File: src/rtl/sw_job_scheduler_if.sv
// Request/result handshake bundle for sw_job_scheduler.
// master = requesters and result consumer, slave = the scheduler.
interface sw_job_scheduler_if #(
  parameter int NUM_REQ    = 4,
  parameter int REF_LEN    = 15,
  parameter int QUERY_LEN  = 10,
  parameter int BASE_WIDTH = 2,
  parameter int ALIGN_LEN  = REF_LEN + QUERY_LEN,
  parameter int ID_W       = $clog2(NUM_REQ)
);
  logic [NUM_REQ-1:0]                       req_valid;
  logic [NUM_REQ-1:0]                       req_ready;
  logic [NUM_REQ*REF_LEN*BASE_WIDTH-1:0]    req_ref_seq;
  logic [NUM_REQ*QUERY_LEN*BASE_WIDTH-1:0]  req_query_seq;
  logic                                     res_valid;
  logic                                     res_ready;
  logic [ID_W-1:0]                          res_id;
  logic [ALIGN_LEN*BASE_WIDTH-1:0]          res_aligned_ref_seq;
  logic [ALIGN_LEN*BASE_WIDTH-1:0]          res_aligned_query_seq;
  logic [7:0]                               res_length;

  modport master (
    output req_valid, req_ref_seq, req_query_seq, res_ready,
    input  req_ready, res_valid, res_id, res_aligned_ref_seq,
           res_aligned_query_seq, res_length
  );

  modport slave (
    input  req_valid, req_ref_seq, req_query_seq, res_ready,
    output req_ready, res_valid, res_id, res_aligned_ref_seq,
           res_aligned_query_seq, res_length
  );
endinterface

File: src/rtl/sw_job_scheduler.sv
// Round-robin job scheduler for one shared smith_waterman core: loads a job,
// pulses the core reset, waits a fixed compute window, then returns the result.
module sw_job_scheduler #(
  parameter int NUM_REQ        = 4,
  parameter int REF_LEN        = 15,
  parameter int QUERY_LEN      = 10,
  parameter int BASE_WIDTH     = 2,
  parameter int ALIGN_LEN      = REF_LEN + QUERY_LEN,
  parameter int RST_CYCLES     = 2,
  parameter int COMPUTE_CYCLES = 20,
  parameter int ID_W           = $clog2(NUM_REQ)
) (
  input  logic                              clk,
  input  logic                              rst,
  sw_job_scheduler_if.slave                 bus,
  output logic                              sw_rst,
  output logic [REF_LEN*BASE_WIDTH-1:0]     sw_ref_seq,
  output logic [QUERY_LEN*BASE_WIDTH-1:0]   sw_query_seq,
  input  logic [ALIGN_LEN*BASE_WIDTH-1:0]   sw_aligned_ref_seq,
  input  logic [ALIGN_LEN*BASE_WIDTH-1:0]   sw_aligned_query_seq,
  input  logic [7:0]                        sw_alignment_length,
  output logic                              busy
);
  localparam int RW      = REF_LEN * BASE_WIDTH;
  localparam int QW      = QUERY_LEN * BASE_WIDTH;
  localparam int AW      = ALIGN_LEN * BASE_WIDTH;
  localparam int CNT_MAX = (RST_CYCLES > COMPUTE_CYCLES) ? RST_CYCLES : COMPUTE_CYCLES;
  localparam int CNT_W   = (CNT_MAX > 1) ? $clog2(CNT_MAX) : 1;

  typedef enum logic [1:0] {IDLE, CLEAR, RUN, DONE} state_t;

  state_t            state_q, state_d;
  logic [ID_W-1:0]   rr_ptr_q, rr_ptr_d;
  logic [CNT_W-1:0]  cnt_q, cnt_d;
  logic [ID_W-1:0]   job_id_q, job_id_d;
  logic [RW-1:0]     sw_ref_q, sw_ref_d;
  logic [QW-1:0]     sw_query_q, sw_query_d;
  logic              res_valid_q, res_valid_d;
  logic [ID_W-1:0]   res_id_q, res_id_d;
  logic [AW-1:0]     res_ref_q, res_ref_d;
  logic [AW-1:0]     res_query_q, res_query_d;
  logic [7:0]        res_len_q, res_len_d;

  logic              grant_found;
  logic [ID_W-1:0]   grant_idx;
  logic [NUM_REQ-1:0] req_ready_o;

  function automatic logic [ID_W-1:0] rot(input logic [ID_W-1:0] base, input int k);
    int s;
    s = int'(base) + k;
    if (s >= NUM_REQ) s = s - NUM_REQ;
    return ID_W'(s);
  endfunction

  // First valid requester at or after rr_ptr, wrapping.
  always_comb begin
    grant_found = 1'b0;
    grant_idx   = '0;
    for (int k = 0; k < NUM_REQ; k++) begin
      if (!grant_found && bus.req_valid[rot(rr_ptr_q, k)]) begin
        grant_found = 1'b1;
        grant_idx   = rot(rr_ptr_q, k);
      end
    end
  end

  always_comb begin
    state_d     = state_q;
    rr_ptr_d    = rr_ptr_q;
    cnt_d       = cnt_q;
    job_id_d    = job_id_q;
    sw_ref_d    = sw_ref_q;
    sw_query_d  = sw_query_q;
    res_valid_d = res_valid_q;
    res_id_d    = res_id_q;
    res_ref_d   = res_ref_q;
    res_query_d = res_query_q;
    res_len_d   = res_len_q;
    unique case (state_q)
      IDLE: if (grant_found) begin
        sw_ref_d   = bus.req_ref_seq[int'(grant_idx)*RW +: RW];
        sw_query_d = bus.req_query_seq[int'(grant_idx)*QW +: QW];
        job_id_d   = grant_idx;
        rr_ptr_d   = rot(grant_idx, 1);
        cnt_d      = CNT_W'(RST_CYCLES - 1);
        state_d    = CLEAR;
      end
      CLEAR: if (cnt_q == '0) begin
        cnt_d   = CNT_W'(COMPUTE_CYCLES - 1);
        state_d = RUN;
      end else begin
        cnt_d = cnt_q - CNT_W'(1);
      end
      RUN: if (cnt_q == '0) begin
        res_ref_d   = sw_aligned_ref_seq;
        res_query_d = sw_aligned_query_seq;
        res_len_d   = sw_alignment_length;
        res_id_d    = job_id_q;
        res_valid_d = 1'b1;
        state_d     = DONE;
      end else begin
        cnt_d = cnt_q - CNT_W'(1);
      end
      DONE: if (bus.res_ready) begin
        res_valid_d = 1'b0;
        state_d     = IDLE;
      end
      default: state_d = IDLE;
    endcase
  end

  always_ff @(posedge clk or posedge rst) begin
    if (rst) begin
      state_q     <= IDLE;
      rr_ptr_q    <= '0;
      cnt_q       <= '0;
      job_id_q    <= '0;
      sw_ref_q    <= '0;
      sw_query_q  <= '0;
      res_valid_q <= 1'b0;
      res_id_q    <= '0;
      res_ref_q   <= '0;
      res_query_q <= '0;
      res_len_q   <= '0;
    end else begin
      state_q     <= state_d;
      rr_ptr_q    <= rr_ptr_d;
      cnt_q       <= cnt_d;
      job_id_q    <= job_id_d;
      sw_ref_q    <= sw_ref_d;
      sw_query_q  <= sw_query_d;
      res_valid_q <= res_valid_d;
      res_id_q    <= res_id_d;
      res_ref_q   <= res_ref_d;
      res_query_q <= res_query_d;
      res_len_q   <= res_len_d;
    end
  end

  // Grant is combinational but suppressed while reset is asserted.
  always_comb begin
    req_ready_o = '0;
    if (state_q == IDLE && grant_found && !rst) req_ready_o[grant_idx] = 1'b1;
  end

  assign bus.req_ready             = req_ready_o;
  assign bus.res_valid             = res_valid_q;
  assign bus.res_id                = res_id_q;
  assign bus.res_aligned_ref_seq   = res_ref_q;
  assign bus.res_aligned_query_seq = res_query_q;
  assign bus.res_length            = res_len_q;
  assign sw_rst                    = (state_q != RUN);
  assign sw_ref_seq                = sw_ref_q;
  assign sw_query_seq              = sw_query_q;
  assign busy                      = (state_q != IDLE);
endmodule

File: src/flat_wrapper.sv
// flat-port wrapper written by rule: the top's interface ports become plain ports
module sw_job_scheduler_flat 
#(
  parameter int NUM_REQ        = 4,
  parameter int REF_LEN        = 15,
  parameter int QUERY_LEN      = 10,
  parameter int BASE_WIDTH     = 2,
  parameter int ALIGN_LEN      = REF_LEN + QUERY_LEN,
  parameter int RST_CYCLES     = 2,
  parameter int COMPUTE_CYCLES = 20,
  parameter int ID_W           = $clog2(NUM_REQ)
)
  (clk, rst, sw_rst, sw_ref_seq, sw_query_seq, sw_aligned_ref_seq, sw_aligned_query_seq, sw_alignment_length, busy, bus_req_valid, bus_req_ref_seq, bus_req_query_seq, bus_res_ready, bus_req_ready, bus_res_valid, bus_res_id, bus_res_aligned_ref_seq, bus_res_aligned_query_seq, bus_res_length);
  sw_job_scheduler_if #(.NUM_REQ(NUM_REQ), .REF_LEN(REF_LEN), .QUERY_LEN(QUERY_LEN), .BASE_WIDTH(BASE_WIDTH), .ALIGN_LEN(ALIGN_LEN), .ID_W(ID_W)) bus_i ();
  input  logic clk;
  input  logic rst;
  output logic sw_rst;
  output logic [REF_LEN*BASE_WIDTH-1:0] sw_ref_seq;
  output logic [QUERY_LEN*BASE_WIDTH-1:0] sw_query_seq;
  input  logic [ALIGN_LEN*BASE_WIDTH-1:0] sw_aligned_ref_seq;
  input  logic [ALIGN_LEN*BASE_WIDTH-1:0] sw_aligned_query_seq;
  input  logic [7:0] sw_alignment_length;
  output logic busy;
  input wire logic [$bits(bus_i.req_valid)-1:0] bus_req_valid;
  input wire logic [$bits(bus_i.req_ref_seq)-1:0] bus_req_ref_seq;
  input wire logic [$bits(bus_i.req_query_seq)-1:0] bus_req_query_seq;
  input wire logic [$bits(bus_i.res_ready)-1:0] bus_res_ready;
  output wire logic [$bits(bus_i.req_ready)-1:0] bus_req_ready;
  output wire logic [$bits(bus_i.res_valid)-1:0] bus_res_valid;
  output wire logic [$bits(bus_i.res_id)-1:0] bus_res_id;
  output wire logic [$bits(bus_i.res_aligned_ref_seq)-1:0] bus_res_aligned_ref_seq;
  output wire logic [$bits(bus_i.res_aligned_query_seq)-1:0] bus_res_aligned_query_seq;
  output wire logic [$bits(bus_i.res_length)-1:0] bus_res_length;
  assign bus_i.req_valid = bus_req_valid;
  assign bus_i.req_ref_seq = bus_req_ref_seq;
  assign bus_i.req_query_seq = bus_req_query_seq;
  assign bus_i.res_ready = bus_res_ready;
  assign bus_req_ready = bus_i.req_ready;
  assign bus_res_valid = bus_i.res_valid;
  assign bus_res_id = bus_i.res_id;
  assign bus_res_aligned_ref_seq = bus_i.res_aligned_ref_seq;
  assign bus_res_aligned_query_seq = bus_i.res_aligned_query_seq;
  assign bus_res_length = bus_i.res_length;
  sw_job_scheduler #(.NUM_REQ(NUM_REQ), .REF_LEN(REF_LEN), .QUERY_LEN(QUERY_LEN), .BASE_WIDTH(BASE_WIDTH), .ALIGN_LEN(ALIGN_LEN), .RST_CYCLES(RST_CYCLES), .COMPUTE_CYCLES(COMPUTE_CYCLES), .ID_W(ID_W)) u_core (.clk(clk), .rst(rst), .bus(bus_i), .sw_rst(sw_rst), .sw_ref_seq(sw_ref_seq), .sw_query_seq(sw_query_seq), .sw_aligned_ref_seq(sw_aligned_ref_seq), .sw_aligned_query_seq(sw_aligned_query_seq), .sw_alignment_length(sw_alignment_length), .busy(busy));
endmodule
File: config.mk
export PLATFORM = ihp-sg13g2
export DESIGN_NAME = sw_job_scheduler_flat
export DESIGN_NICKNAME = d
export VERILOG_FILES = /design/src/rtl/sw_job_scheduler_if.sv /design/src/rtl/sw_job_scheduler.sv /design/src/flat_wrapper.sv
export SDC_FILE = /design/constraint.sdc
export NUM_CORES = 1
export LEC_CHECK = 0
export CAP_MARGIN = 5
export CORE_MARGIN = 25
export CORE_UTILIZATION = 55
export CTS_CLUSTER_SIZE = 4
export DETAILED_ROUTE_END_ITERATION = 7
export DONT_BUFFER_PORTS = 1
export PLACE_DENSITY = 0.77
export SYNTH_ARGS = -nofsm -noshare
export SYNTH_HDL_FRONTEND = slang
export SYNTH_SLANG_ARGS = --single-unit
File: constraint.sdc
create_clock -name clk -period 3.8 [get_ports clk]
set_input_delay 0.19 -clock clk [delete_from_list [all_inputs] [get_ports clk]]
set_output_delay 0.19 -clock clk [all_outputs]
set_load 0.05 [all_outputs]
# Yosys cells after proc, flatten, opt, wreduce, memory -nomap -nowiden
# Index checks and enable logic that the tools add are counted.
[op_classes]
add_sub_neg = 10
n_reduce_logical = 20
shifts = 2
mux = 36
order_cmp = 11
eq_ne = 9
mul = 2
[op_table]
columns = ["op", "n"]
rows = [
  ["indexed part select 120 x 32 -> 30 bit", 1],
  ["indexed part select 80 x 32 -> 20 bit", 1],
  ["2-to-1 mux 2 bit", 13],
  ["< comparator 2 x 3 -> 1 bit (second input constant)", 5],
  ["2-to-1 mux 5 bit", 3],
  ["one-hot mux 5 bit (3 select lines)", 1],
  [">= comparator 3 bit (second input constant)", 4],
  ["2-to-1 mux 1 bit", 11],
  ["subtractor 2 x 1 -> 2 bit (second input constant)", 5],
  ["binary-select mux 1 bit (select 2 bit)", 4],
  ["one-hot mux 2 bit (4 select lines)", 1],
  ["adder 2 x 1 -> 3 bit (second input constant)", 2],
  ["adder 2 x 2 -> 3 bit (second input constant)", 2],
  ["logical AND 1 bit", 6],
  ["multiplier 2 x 4 -> 6 bit (second input constant)", 1],
  ["!= test 2 x 1 -> 1 bit (second input constant)", 3],
  ["!= test 2 bit (second input constant)", 3],
  ["AND reduction 3 bit", 2],
  ["logical NOT 5 bit", 1],
  ["multiplier 2 x 3 -> 5 bit (second input constant)", 1],
  ["subtractor 5 x 1 -> 5 bit (second input constant)", 1],
  ["equality test 2 bit (second input constant)", 2],
  ["logical NOT 1 bit", 4],
  ["2-to-1 mux 4 bit", 1],
  ["10 further kinds", 12],
]
[totals]
inputBits = 315
out_inout_bits = 167
wordCells = 101
reg_bits = 172

# Logic depth before layout (Yosys ltp)
# Gate-level depths: netlist (run 1).
[depth]
depth_word = 19
depth_mapped = 9

# Worst setup path before layout (run 1)
# No wires, ideal clock.
[synth_path]
path_kind = "input port to output port"
startpoint = "in rst"
endpoint = "out bus_req_ready[3]"
n_path_buf = 0
arrival_ps = 3405
stages = 2
path_slack_ps = 205
cell_sequence = "inv_1 and4_1"
[synth_between]
elab_chain_len = 3
[synth_lines]
columns = ["element", "line_no", "text"]
rows = [
  ["from (decl)", "flat_wrapper.sv:16", "input logic rst;"],
  ["logical NOT 1 bit (no line)", "-", ""],
  ["logical AND 1 bit", "sw_job_scheduler.sv:143", "if (state_q == IDLE && grant_found && !rst) req_ready_o[grant_idx] = 1'b1;"],
  ["2-to-1 mux 4 bit", "sw_job_scheduler.sv:143", ""],
  ["to (decl)", "flat_wrapper.sv:28", "output wire logic [$bits(bus_i.req_ready)-1:0] bus_req_ready;"],
]
# Every way passes these cells.

# Worst setup path after layout (run 1)
[layout_path]
startpoint = "reg u_core.cnt_q[0]"
endpoint = "reg u_core.res_ref_q[12] (netlist: u_core.bus.res_aligned_ref_seq[12])"
[layout_between]
elab_chain_len = 2
[layout_lines]
columns = ["element", "line_no", "text"]
rows = [
  ["from (decl)", "sw_job_scheduler.sv:34", "logic [CNT_W-1:0] cnt_q, cnt_d;"],
  ["from (signal assigned)", "sw_job_scheduler.sv:128", "cnt_q <= cnt_d;"],
  ["logical NOT 5 bit", "sw_job_scheduler.sv:94", "RUN: if (cnt_q == '0) begin"],
  ["AND reduction 2 bit (no line)", "-", ""],
  ["to (signal assigned)", "sw_job_scheduler.sv:134", "res_ref_q <= res_ref_d;"],
  ["to (decl)", "sw_job_scheduler.sv:40", "logic [AW-1:0] res_ref_q, res_ref_d;"],
]
# Every way passes these cells.
# A chain may end at the register's enable or synchronous reset.

==> flow_metrics.tcl, run 1 <==
set metrics [dict create \
    status "finished with violations" \
    failed_checks "fanout limit" \
    rr_endpoint "u_core.bus.res_aligned_ref_seq[12]" \
    syn_to_final_growth_pct 23.4 \
    critPathLaunchType "flop" \
    dp.final_hpwl_um 38700 \
    critPathArrivalTime_ns 2.67 \
    ys_warn_count 1 \
    slew_viol_final 0 \
    drc 0 \
    critPathSlowestCell "nand3_1" \
    grt_pass1_wl_um 74100 \
    layout-drive-gt1-share_pct 5.03 \
    nets 1358 \
    synth_area_leaders "dfrbpq_1 (53%), mux2_1 (17%), a21oi_1 (5.6%)" \
    hold_path.class "primary input to flop" \
    drt-wirelength-per-cell_um 51.5 \
    syn_area_per_cell_um2 19.8 \
    num_vias 8009 \
    worst_slew_pin_slew_ns 0.743 \
    finalSetupTns_ns 0 \
    ys_seq_area_share_pct 52.6 \
    min_from "bus_req_ref_seq[15]" \
    timing.final.ws_setup_ns 1.38 \
    max_freq_mhz 413 \
    timing.rr.start "u_core.cnt_q[0]" \
    ys_types 28 \
    cts_root_buf "buf_8" \
    clock_sinks 172 \
    rsz0062_at_grt "no" \
    io_pins 482 \
    gr-total-overflow 0 \
    portBuffers 0 \
    worstSetupEndpointType "flop" \
    grt_max_degree 17 \
    post_cts.repair.setup_buffers 0 \
    finalCritPeriodShare_pct 63.7 \
    cp_max_fo 8 \
    drv_fanout 1 \
    hold_violations 0 \
    antenna_left 0 \
    period_minus_slack_ns 2.42 \
    min_path_cells 2 \
    drt-total-wl_um 54200 \
    placed_area_mm2 0.0157 \
    drtPass1Iterations 6 \
    maxCapViolCount 0 \
    drt_iter0_drc 768 \
    cp_common_cell "buf_1" \
    htreeDepth 5 \
    start_util_pct 56.6 \
    gp_congestion 0.678 \
    clkLatencyLatePin_ns 0.38 \
    r2r_cells 8 \
    fill_cells 1140 \
    syn-instance-count 809 \
    core_area_mm2 0.0283 \
    via_per_inst 7.61 \
    ir_drop_v 0.00450 \
    grt_usage_pct 14.3 \
    cts_buffers 49 \
    setup_viol 0 \
    max_stage_delay_ns 0.42 \
    antennaDiodeCount 0 \
    path_class "flop to flop" \
    antenna_found_initial 0 \
    path_cells "or3_1 -> nor3_2 -> nand3_1 -> buf_1 -> buf_1 -> buf_1 -> buf_1 -> mux2_1" \
    yosysTopAreaCellShare_pct 52.6 \
    grt_pass1_vias 7779 \
    die_x_um 221 \
    rows 44 \
    power.leakage_nw 728 \
    cts_buffer_depth 3 \
    place_ws_ns 1.48 \
    synth_area_mm2 0.0160 \
    rrSetupSlack_ns 1.38 \
    path_clk_slew_ns 0.03 \
    hold_end "u_core.sw_ref_seq[15]" \
    tritoncts "built" \
    synthesis.nets 1124 \
    crit_required_ns 4.05 \
    die_area_mm2 0.0487 \
    stdcell_area_mm2 0.0198 \
    synth-seq-cells 172 \
    die_h_um 221 \
    power_density_mw_per_mm2 243 \
    max_slew_margin_pct 70.4 \
    finalClockSkew_ns 0.0115 \
    tapCellCount 0 \
    synth_top_cell_by_area "dfrbpq_1" \
]
-- state kept, by name (all words and copies together) (netlist names), 5 cells and up --
signal	count
u_core.sw_query_seq	20
u_core.bus.res_aligned_ref_seq	50
u_core.cnt_q	5
u_core.bus.res_length	8
u_core.bus.res_aligned_query_seq	50
u_core.sw_ref_seq	30
-- layout by cell type, fill, tap and decap left out, types with 4 or more instances in the layout --
| cell type | Yosys | layout |
|---|---|---|
| dfrbpq_1 | 172 | 172 |
| mux2_1 | 150 | 150 |
| dlygate4sd3_1 | 0 | 150 |
| buf_1 | 32 | 103 |
| a21oi_1 | 98 | 98 |
| nor2_1 | 89 | 89 |
| inv_1 | 34 | 46 |
| a21o_1 | 43 | 43 |
| nand3_1 | 41 | 41 |
| buf_8 | 1 | 34 |
| o21ai_1 | 24 | 24 |
| a22oi_1 | 22 | 22 |
| buf_16 | 11 | 16 |
| a221oi_1 | 14 | 14 |
| and3_1 | 13 | 13 |
| nand2_1 | 11 | 11 |
| or2_1 | 6 | 6 |
| nand2b_1 | 4 | 4 |
| nor3_1 | 4 | 4 |
-- cells by family after synthesis --
logic type                synth area share (%)
xor gates and xnor gates                0.0907
muxes                                     17.0
DFF                                       52.6
buffers and inverters                     7.73
AOI/OAI and AO/OA                         13.1
and+or+nand+nor                           9.43
-- worst max-delay path by stage --
stage | from | endpoint | slack [ns] | cells past startpoint
finish | u_core.cnt_q[0] | u_core.bus.res_aligned_ref_seq[12] | 1.38 | 8
CTS | u_core.cnt_q[0] | u_core.bus.res_aligned_ref_seq[12] | 1.47 | 8
global route | u_core.cnt_q[0] | u_core.bus.res_aligned_ref_seq[12] | 1.23 | 8
floorplan | rst | bus_req_ready[3] | 0.20 | 2
global placement | u_core.cnt_q[0] | u_core.bus.res_aligned_ref_seq[43] | 1.63 | 8
detailed placement | u_core.cnt_q[0] | u_core.bus.res_aligned_ref_seq[12] | 1.48 | 8
-- per-stage QoR --
| step | util (%) | hold WS [ns] | power (W) | instances |
|---|---|---|---|---|
| global placement | 55.7 | 0.272 | 0.00281 | 842 |
| detailed placement | 55.7 | 0.277 | 0.00282 | 842 |
| CTS | 69.4 | 0.00161 | 0.00475 | 1045 |
| finish | 69.9 | 0.0109 | 0.00481 | 1053 |
| global route | 69.9 | -0.0212 | 0.00491 | 1053 |
| floorplan | - | 0.262 | 0.00277 | 809 |
-- per-layer routing --
| layer | vias up | wire length, µm | share of wire, % | track usage (%) |
|---|---|---|---|---|
| Metal2 | 3996 | 28400 | 52 | 37.9 |
| Metal1 | 3484 | - | - | - |
| Metal4 | 22 | 4050 | 7.5 | 1.68 |
| Metal5 | - | 81 | 0.15 | 0 |
| Metal3 | 507 | 21700 | 40 | 19.8 |
-- power breakdown --
group / total [W] / switching [W] / internal [W]
Clock: 0.00189 / 0.000630 / 0.00126
Combinational: 0.000340 / 0.000157 / 0.000183
Sequential: 0.00258 / 0.000162 / 0.00242
Total: 0.00481 / 0.000949 / 0.00386
-- worst max-delay path, delay by kind of cell, from the launching register on --
family / cells / cell delay [ns]
AND/OR/NAND/NOR: 3 / 0.89
flip-flops: 1 / 0.24
multiplexers: 1 / 0.19
buffers and inverters: 4 / 0.96
-- area by class of cell --
cell class / count / area [µm²] / share of cell area (%)
sequential: 172 / 8430 / 42.7
multi-input combinational: 531 / 6340 / 32.1
timing repair buffer: 255 / 3230 / 16.4
clock buffer: 49 / 1500 / 7.62
inverter: 34 / 185 / 0.937
clock inverter: 12 / 65.3 / 0.331
-- synth_stat cells --
library cell	n
and4_1	1
buf_4	8
a21o_1	43
and2_1	3
a22oi_1	22
buf_8	1
nor2_1	89
nor2b_1	3
nor4_1	1
a21oi_1	98
and3_1	13
nor3_2	1
or3_1	1
buf_1	32
inv_1	34
nand2_1	11
nor3_1	4
a221oi_1	14
nand2_2	1
xor2_1	1
dfrbpq_1	172
or2_1	6
nand3_1	41
nand2b_1	4
buf_16	11
o21ai_1	24
mux2_1	150
buf_2	20
-- what timing repair did --
action                                 CTS  global route
endpoints found under the hold margin  134             8
setup endpoints to repair                0             0
resized for setup                        0             0
hold buffers                           142             8
Note: power is estimated with default switching activity, not from simulation.
==> run 2: changes to the inputs <==
==> constraint.sdc (replaced) <==
create_clock -name clk -period 2.46 [get_ports clk]
set_input_delay 0.123 -clock clk [delete_from_list [all_inputs] [get_ports clk]]
set_output_delay 0.123 -clock clk [all_outputs]
set_load 0.05 [all_outputs]
==> run 2 against run 1 <==
Against the previous run:
- the run still ends with fanout limit unresolved
- non-clock buffer count increased by 113
- register-to-register slack got worse by 1.3 ns
- flip-flop and latch count unchanged
- clock skew decreased by 0.0050 ns
- highest routed layer unchanged
- count of clock-buffer cells in the layout unchanged
- sequential share of layout area decreased by 3.5 points
- sequential power increased by 54%
- die area unchanged
- total power increased by 56%
==> flow_metrics.tcl, run 2 (synthesis results as in run 1) <==
set metrics [dict create \
    status "finished with violations" \
    failed_checks "fanout limit" \
    timing.rr.start "u_core.rr_ptr_q[1]" \
    core_area_mm2 0.0283 \
    hold_path.class "primary input to flop" \
    grt_use_metal4_pct 1.98 \
    maxCapViolCount 0 \
    antennaDiodeCount 0 \
    finalCritPeriodShare_pct 95.7 \
    max_freq_mhz 425 \
    dp.final_hpwl_um 39300 \
    layout-drive-gt1-share_pct 5.49 \
    die_h_um 221 \
    final_cell_mix "dlygate4sd3_1 (251), dfrbpq_1 (172), mux2_1 (150)" \
    metal2_usage_pct 37.8 \
    tapCellCount 0 \
    setup.worst_path.start "u_core.rr_ptr_q[1]" \
    grt_busiest_layer "Metal2" \
    die_area_mm2 0.0487 \
    max_stage_delay_ns 0.39 \
    ir_drop_v 0.0104 \
    placed_area_mm2 0.0158 \
    drv_fanout 1 \
    critPathLaunchType "flop" \
    total_power_w 0.00752 \
    worstSetupEndpointType "flop" \
    portBuffers 0 \
    crit_required_ns 2.71 \
    dp.cells 851 \
    drc 0 \
    drt_iter0_drc 1102 \
    finalClockSkew_ns 0.00648 \
    metal4_length_um 6570 \
    metal2Wirelength_um 29500 \
    tritoncts "built" \
    antenna_left 0 \
    io_pins 482 \
    drtPass1Iterations 5 \
    path_class "flop to flop" \
    hold_violations 0 \
    drt-wirelength-per-cell_um 51.4 \
    path_cells "inv_1 -> a21oi_1 -> buf_1 -> buf_1 -> nand3_1 -> a21oi_1 -> dlygate4sd3_1 -> a21o_1 -> dlygate4sd3_1" \
    hold_end "u_core.sw_ref_seq[12]" \
    place_ws_ns 0.526 \
    drt-total-wl_um 59900 \
    nets 1471 \
    timing.final.ws_setup_ns 0.105 \
    final_cells 1166 \
    worst_slew_pin_slew_ns 0.467 \
    cp_max_fo 8 \
    grt_max_degree 17 \
    cts_root_buf "buf_8" \
    start_util_pct 56.6 \
    syn_to_final_growth_pct 34.5 \
    gp_congestion 0.696 \
    grt_pass1_vias 8072 \
    critical-path-top-delay-family "buffers and inverters" \
    rrSetupSlack_ns 0.11 \
    critPathBufInv 5 \
    power_density_mw_per_mm2 349 \
    gr-total-overflow 0 \
    power.leakage_nw 668 \
    num_vias 8831 \
    path_clk_slew_ns 0.03 \
    min_path_cells 4 \
    max_slew_margin_pct 81.4 \
    grt_pass1_wl_um 75900 \
    slew_viol_final 0 \
    grt_usage_pct 14.6 \
    cts_buffers 49 \
    r2r_cells 9 \
    min_from "bus_req_ref_seq[42]" \
    cts_buffer_depth 3 \
    clkLatencyLatePin_ns 0.37 \
    die_x_um 221 \
    rows 44 \
    layout_commonest_cell "dlygate4sd3_1" \
    antenna_found_initial 0 \
    stdcell_area_mm2 0.0215 \
    clock_sinks 172 \
    wl_metal3_um 23700 \
    rr_endpoint "u_core.sw_query_seq[12]" \
    critPathSlowestCell "dlygate4sd3_1" \
    gr-usage-metal3_pct 20.7 \
    setup_viol 0 \
    period_minus_slack_ns 2.35 \
    via_per_inst 7.57 \
    htreeDepth 5 \
    critPathArrivalTime_ns 2.60 \
    fill_cells 952 \
]
run 2: cell count changes in the layout (fill, tap and decap cells not counted), sizes merged:
| cell | delta |
|---|---|
| dlygate4sd3 | +101 |
| buf | +12 |
run 2: report_power, final:
| part | switching [W] | internal [W] |
|---|---|---|
| Sequential | 0.000252 | 0.00373 |
| Clock | 0.000982 | 0.00194 |
| Combinational | 0.000269 | 0.000341 |
run 2: stage by stage:
| stage | hold slack [ns] | setup TNS (ns) | util, % |
|---|---|---|---|
| floorplan | 0.254 | 0 | - |
| global placement | 0.256 | 0 | 56.0 |
| detailed placement | 0.256 | 0 | 56.0 |
| CTS | -0.0604 | 0 | 72.3 |
| global route | -0.00110 | -0.00908 | 76.2 |
| finish | 0.0173 | 0 | 76.2 |
run 2: worst max path at each step:
stage / endpoint / cells past startpoint
after floorplan: bus_req_ready[3] / 2
after global placement: u_core.sw_ref_seq[4] / 7
after detailed placement: u_core.sw_ref_seq[5] / 11
after CTS: u_core.sw_ref_seq[29] / 9
after global routing: u_core.sw_query_seq[12] / 9
final: u_core.sw_query_seq[12] / 9
run 2: timing repair:
action | 4_1_cts | 5_1_grt
endpoints found under the hold margin | 161 | 25
gates resized for setup | 0 | 4
endpoints found under the setup margin | 0 | 13
setup buffers | 0 | 3
hold buffers | 185 | 66
run 2: worst register-to-register path: stages (launching register included):
cell and delay [ns]:
dfrbpq_1 0.22, inv_1 0.10, a21oi_1 0.35, buf_1 0.25, buf_1 0.20, nand3_1 0.17
a21oi_1 0.09, dlygate4sd3_1 0.39, a21o_1 0.08, dlygate4sd3_1 0.37
run 2: layer usage:
layer / part of all wire [%] / vias up
Metal1: - / 3703
Metal2: 49 / 4341
Metal3: 40 / 757
Metal4: 11 / 30
Metal5: 0.26 / -
run 2: layout make-up:
type / count / area, µm² / area share, %
Clock buffer: 49 / 1500 / 6.99
Clock inverter: 12 / 65.3 / 0.303
Inverter: 34 / 187 / 0.868
Multi-Input combinational cell: 531 / 6350 / 29.5
Sequential cell: 172 / 8430 / 39.1
Timing Repair Buffer: 368 / 5000 / 23.2
==> run 3: changes to the inputs <==
--- a/config.mk
+++ b/config.mk
@@ -6,11 +6,13 @@
 export NUM_CORES = 1
 export LEC_CHECK = 0
 export CAP_MARGIN = 5
+export CORE_ASPECT_RATIO = 1.75
 export CORE_MARGIN = 25
 export CORE_UTILIZATION = 55
 export CTS_CLUSTER_SIZE = 4
 export DETAILED_ROUTE_END_ITERATION = 7
 export DONT_BUFFER_PORTS = 1
+export MAX_ROUTING_LAYER = Metal4
 export PLACE_DENSITY = 0.77
 export SYNTH_ARGS = -nofsm -noshare
 export SYNTH_HDL_FRONTEND = slang
==> run 3 against run 2 <==
Against the previous run:
- the run ends with hold timing, fanout limit unresolved
- fmax shrank 1.4%
- cell count shrank 0.26%
- global-route usage grew 4.8 points
- critical endpoint is now u_core.sw_query_seq[18]
==> flow_metrics.tcl, run 3 (synthesis results as in run 1) <==
set metrics [dict create \
    drtPass1Iterations 5 \
    grt_pass1_wl_um 74100 \
    path_clk_slew_ns 0.03 \
    cp_max_fo 8 \
    layout_commonest_cell "dlygate4sd3_1" \
    finalCritPeriodShare_pct 97.1 \
    antenna_left 0 \
    timing.rr.start "u_core.rr_ptr_q[1]" \
    die_x_um 179 \
    cts_buffer_depth 3 \
    hold_path.class "primary input to flop" \
    gp_congestion 0.840 \
    critPathArrivalTime_ns 2.64 \
    core_area_mm2 0.0286 \
    dp.final_hpwl_um 37500 \
    r2r_cells 11 \
    grt_usage_pct 19.4 \
    nets 1468 \
    crit_required_ns 2.71 \
    tapCellCount 0 \
    clock_sinks 172 \
    portBuffers 0 \
    slew_viol_final 0 \
    path_class "flop to flop" \
    swShare_pct 20.3 \
    die_area_mm2 0.0493 \
    tritoncts "built" \
    failed_checks "hold timing, fanout limit" \
    dp.cells 850 \
    endpoint "u_core.sw_query_seq[18]" \
    rrSetupSlack_ns 0.07 \
    power.leakage_nw 698 \
    p_int_w 0.00599 \
    ir_drop_v 0.00422 \
    antennaDiodeCount 0 \
    cts_root_buf "buf_8" \
    setup_viol 0 \
    setup.worst_path.start "u_core.rr_ptr_q[1]" \
    start_util_pct 56.0 \
    cts_buffers 49 \
    num_vias 8715 \
    htreeDepth 5 \
    grt_max_degree 17 \
    rows 59 \
    die_h_um 276 \
    period_minus_slack_ns 2.39 \
    switching_power_w 0.00152 \
    drt-wirelength-per-cell_um 49.3 \
    drv_fanout 1 \
    p_comb_share_pct 7.7 \
    grt_pass1_vias 8042 \
    clkLatencyLatePin_ns 0.37 \
    layout-drive-gt1-share_pct 6.96 \
    max_slew_margin_pct 84.7 \
    maxCapViolCount 0 \
    critPathLaunchType "flop" \
    io_pins 482 \
    drt_iter0_drc 902 \
    whs_ns -0.0189 \
    antenna_found_initial 0 \
    drc 0 \
    power.share.clock_pct 39.3 \
    finalClockSkew_ns 0.0110 \
    power_density_mw_per_mm2 349 \
    final_cell_mix "dlygate4sd3_1 (247), dfrbpq_1 (172), mux2_1 (150)" \
    worstSetupEndpointType "flop" \
    max_freq_mhz 419 \
    rr_endpoint "u_core.sw_query_seq[18]" \
    via_per_inst 7.49 \
    worst_slew_pin_slew_ns 0.384 \
    final_cells 1163 \
    seqPwrFrac_pct 53.0 \
    status "finished with violations" \
    hold_violations 1 \
    syn_to_final_growth_pct 34.7 \
    drt-total-wl_um 57300 \
    gr-total-overflow 0 \
]
## run 3: cell count changes in the layout (fill, tap and decap cells not counted)
cell,previous run,this run
a21oi_1,98,97
buf_8,34,37
buf_2,4,18
a21oi_2,0,1
buf_1,108,92
a21o_2,1,0
a21o_1,42,43
dlygate4sd3_1,251,247
## run 3: layer usage
metal	share of wire (%)	wire length (µm)	track usage, %	vias up
Metal4	8.6	4900	1.10	0
Metal5	0	0	-	-
Metal1	-	-	-	3696
Metal3	45	26000	22.0	680
Metal2	46	26400	34.5	4339
## run 3: worst max-delay path, stage by stage, from the launching register on
cell and delay [ns]:
dfrbpq_1 0.21, buf_1 0.16, nand2b_1 0.12, a21o_1 0.21
buf_2 0.18, buf_2 0.16, buf_2 0.16, nand3_1 0.12
a21oi_1 0.10, dlygate4sd3_1 0.40, a21o_1 0.08, dlygate4sd3_1 0.36
## run 3: final cells by class
| type | instances | area [µm²] |
|---|---|---|
| sequential | 172 | 8430 |
| fill | 937 | 7030 |
| multi-input combinational | 531 | 6350 |
| timing repair buffer | 365 | 5020 |
| clock buffer | 49 | 1500 |
| inverter | 34 | 187 |
| clock inverter | 12 | 65.3 |
## run 3: metrics by stage
step | setup TNS (ns) | setup slack, ns | power [W] | util [%] | instance area, µm²
2_1_floorplan | 0 | 0.410 | 0.00425 | - | 16000
3_3_place_gp | 0 | 0.667 | 0.00434 | 55.6 | 15900
3_5_place_dp | 0 | 0.537 | 0.00436 | 55.6 | 15900
4_1_cts | 0 | 0.0385 | 0.00738 | 71.6 | 20500
5_1_grt | -0.138 | -0.0510 | 0.00768 | 75.4 | 21600
6_report | 0 | 0.0719 | 0.00752 | 75.4 | 21600
## run 3: worst min path at each step
stage                             start                                   end  slack [ns]  cells past startpoint
3_3_place_gp   sw_aligned_query_seq[31]  u_core.bus.res_aligned_query_seq[31]        0.26                      1
4_1_cts           bus_req_query_seq[70]               u_core.sw_query_seq[10]       -0.06                      3
6_report          bus_req_query_seq[16]               u_core.sw_query_seq[16]       -0.02                      2
5_1_grt           bus_req_query_seq[16]               u_core.sw_query_seq[16]       -0.01                      2
3_5_place_dp   sw_aligned_query_seq[15]  u_core.bus.res_aligned_query_seq[15]        0.26                      1
2_1_floorplan   sw_aligned_query_seq[0]   u_core.bus.res_aligned_query_seq[0]        0.25                      1
## run 3: power by group through the flow
stage	clock (W)	sequential, W	combinational, W
floorplan	0	0.00398	0.000275
global placement	0	0.00400	0.000342
detailed placement	0	0.00400	0.000358
CTS	0.00290	0.00398	0.000509
global route	0.00308	0.00399	0.000614
finish	0.00295	0.00398	0.000580
## run 3: timing repair
action | in CTS | in global routing
endpoints found under the setup margin | 0 | 15
hold endpoints to repair | 160 | 24
gates resized for setup | 0 | 8
setup buffers | 0 | 5
hold buffers | 184 | 63
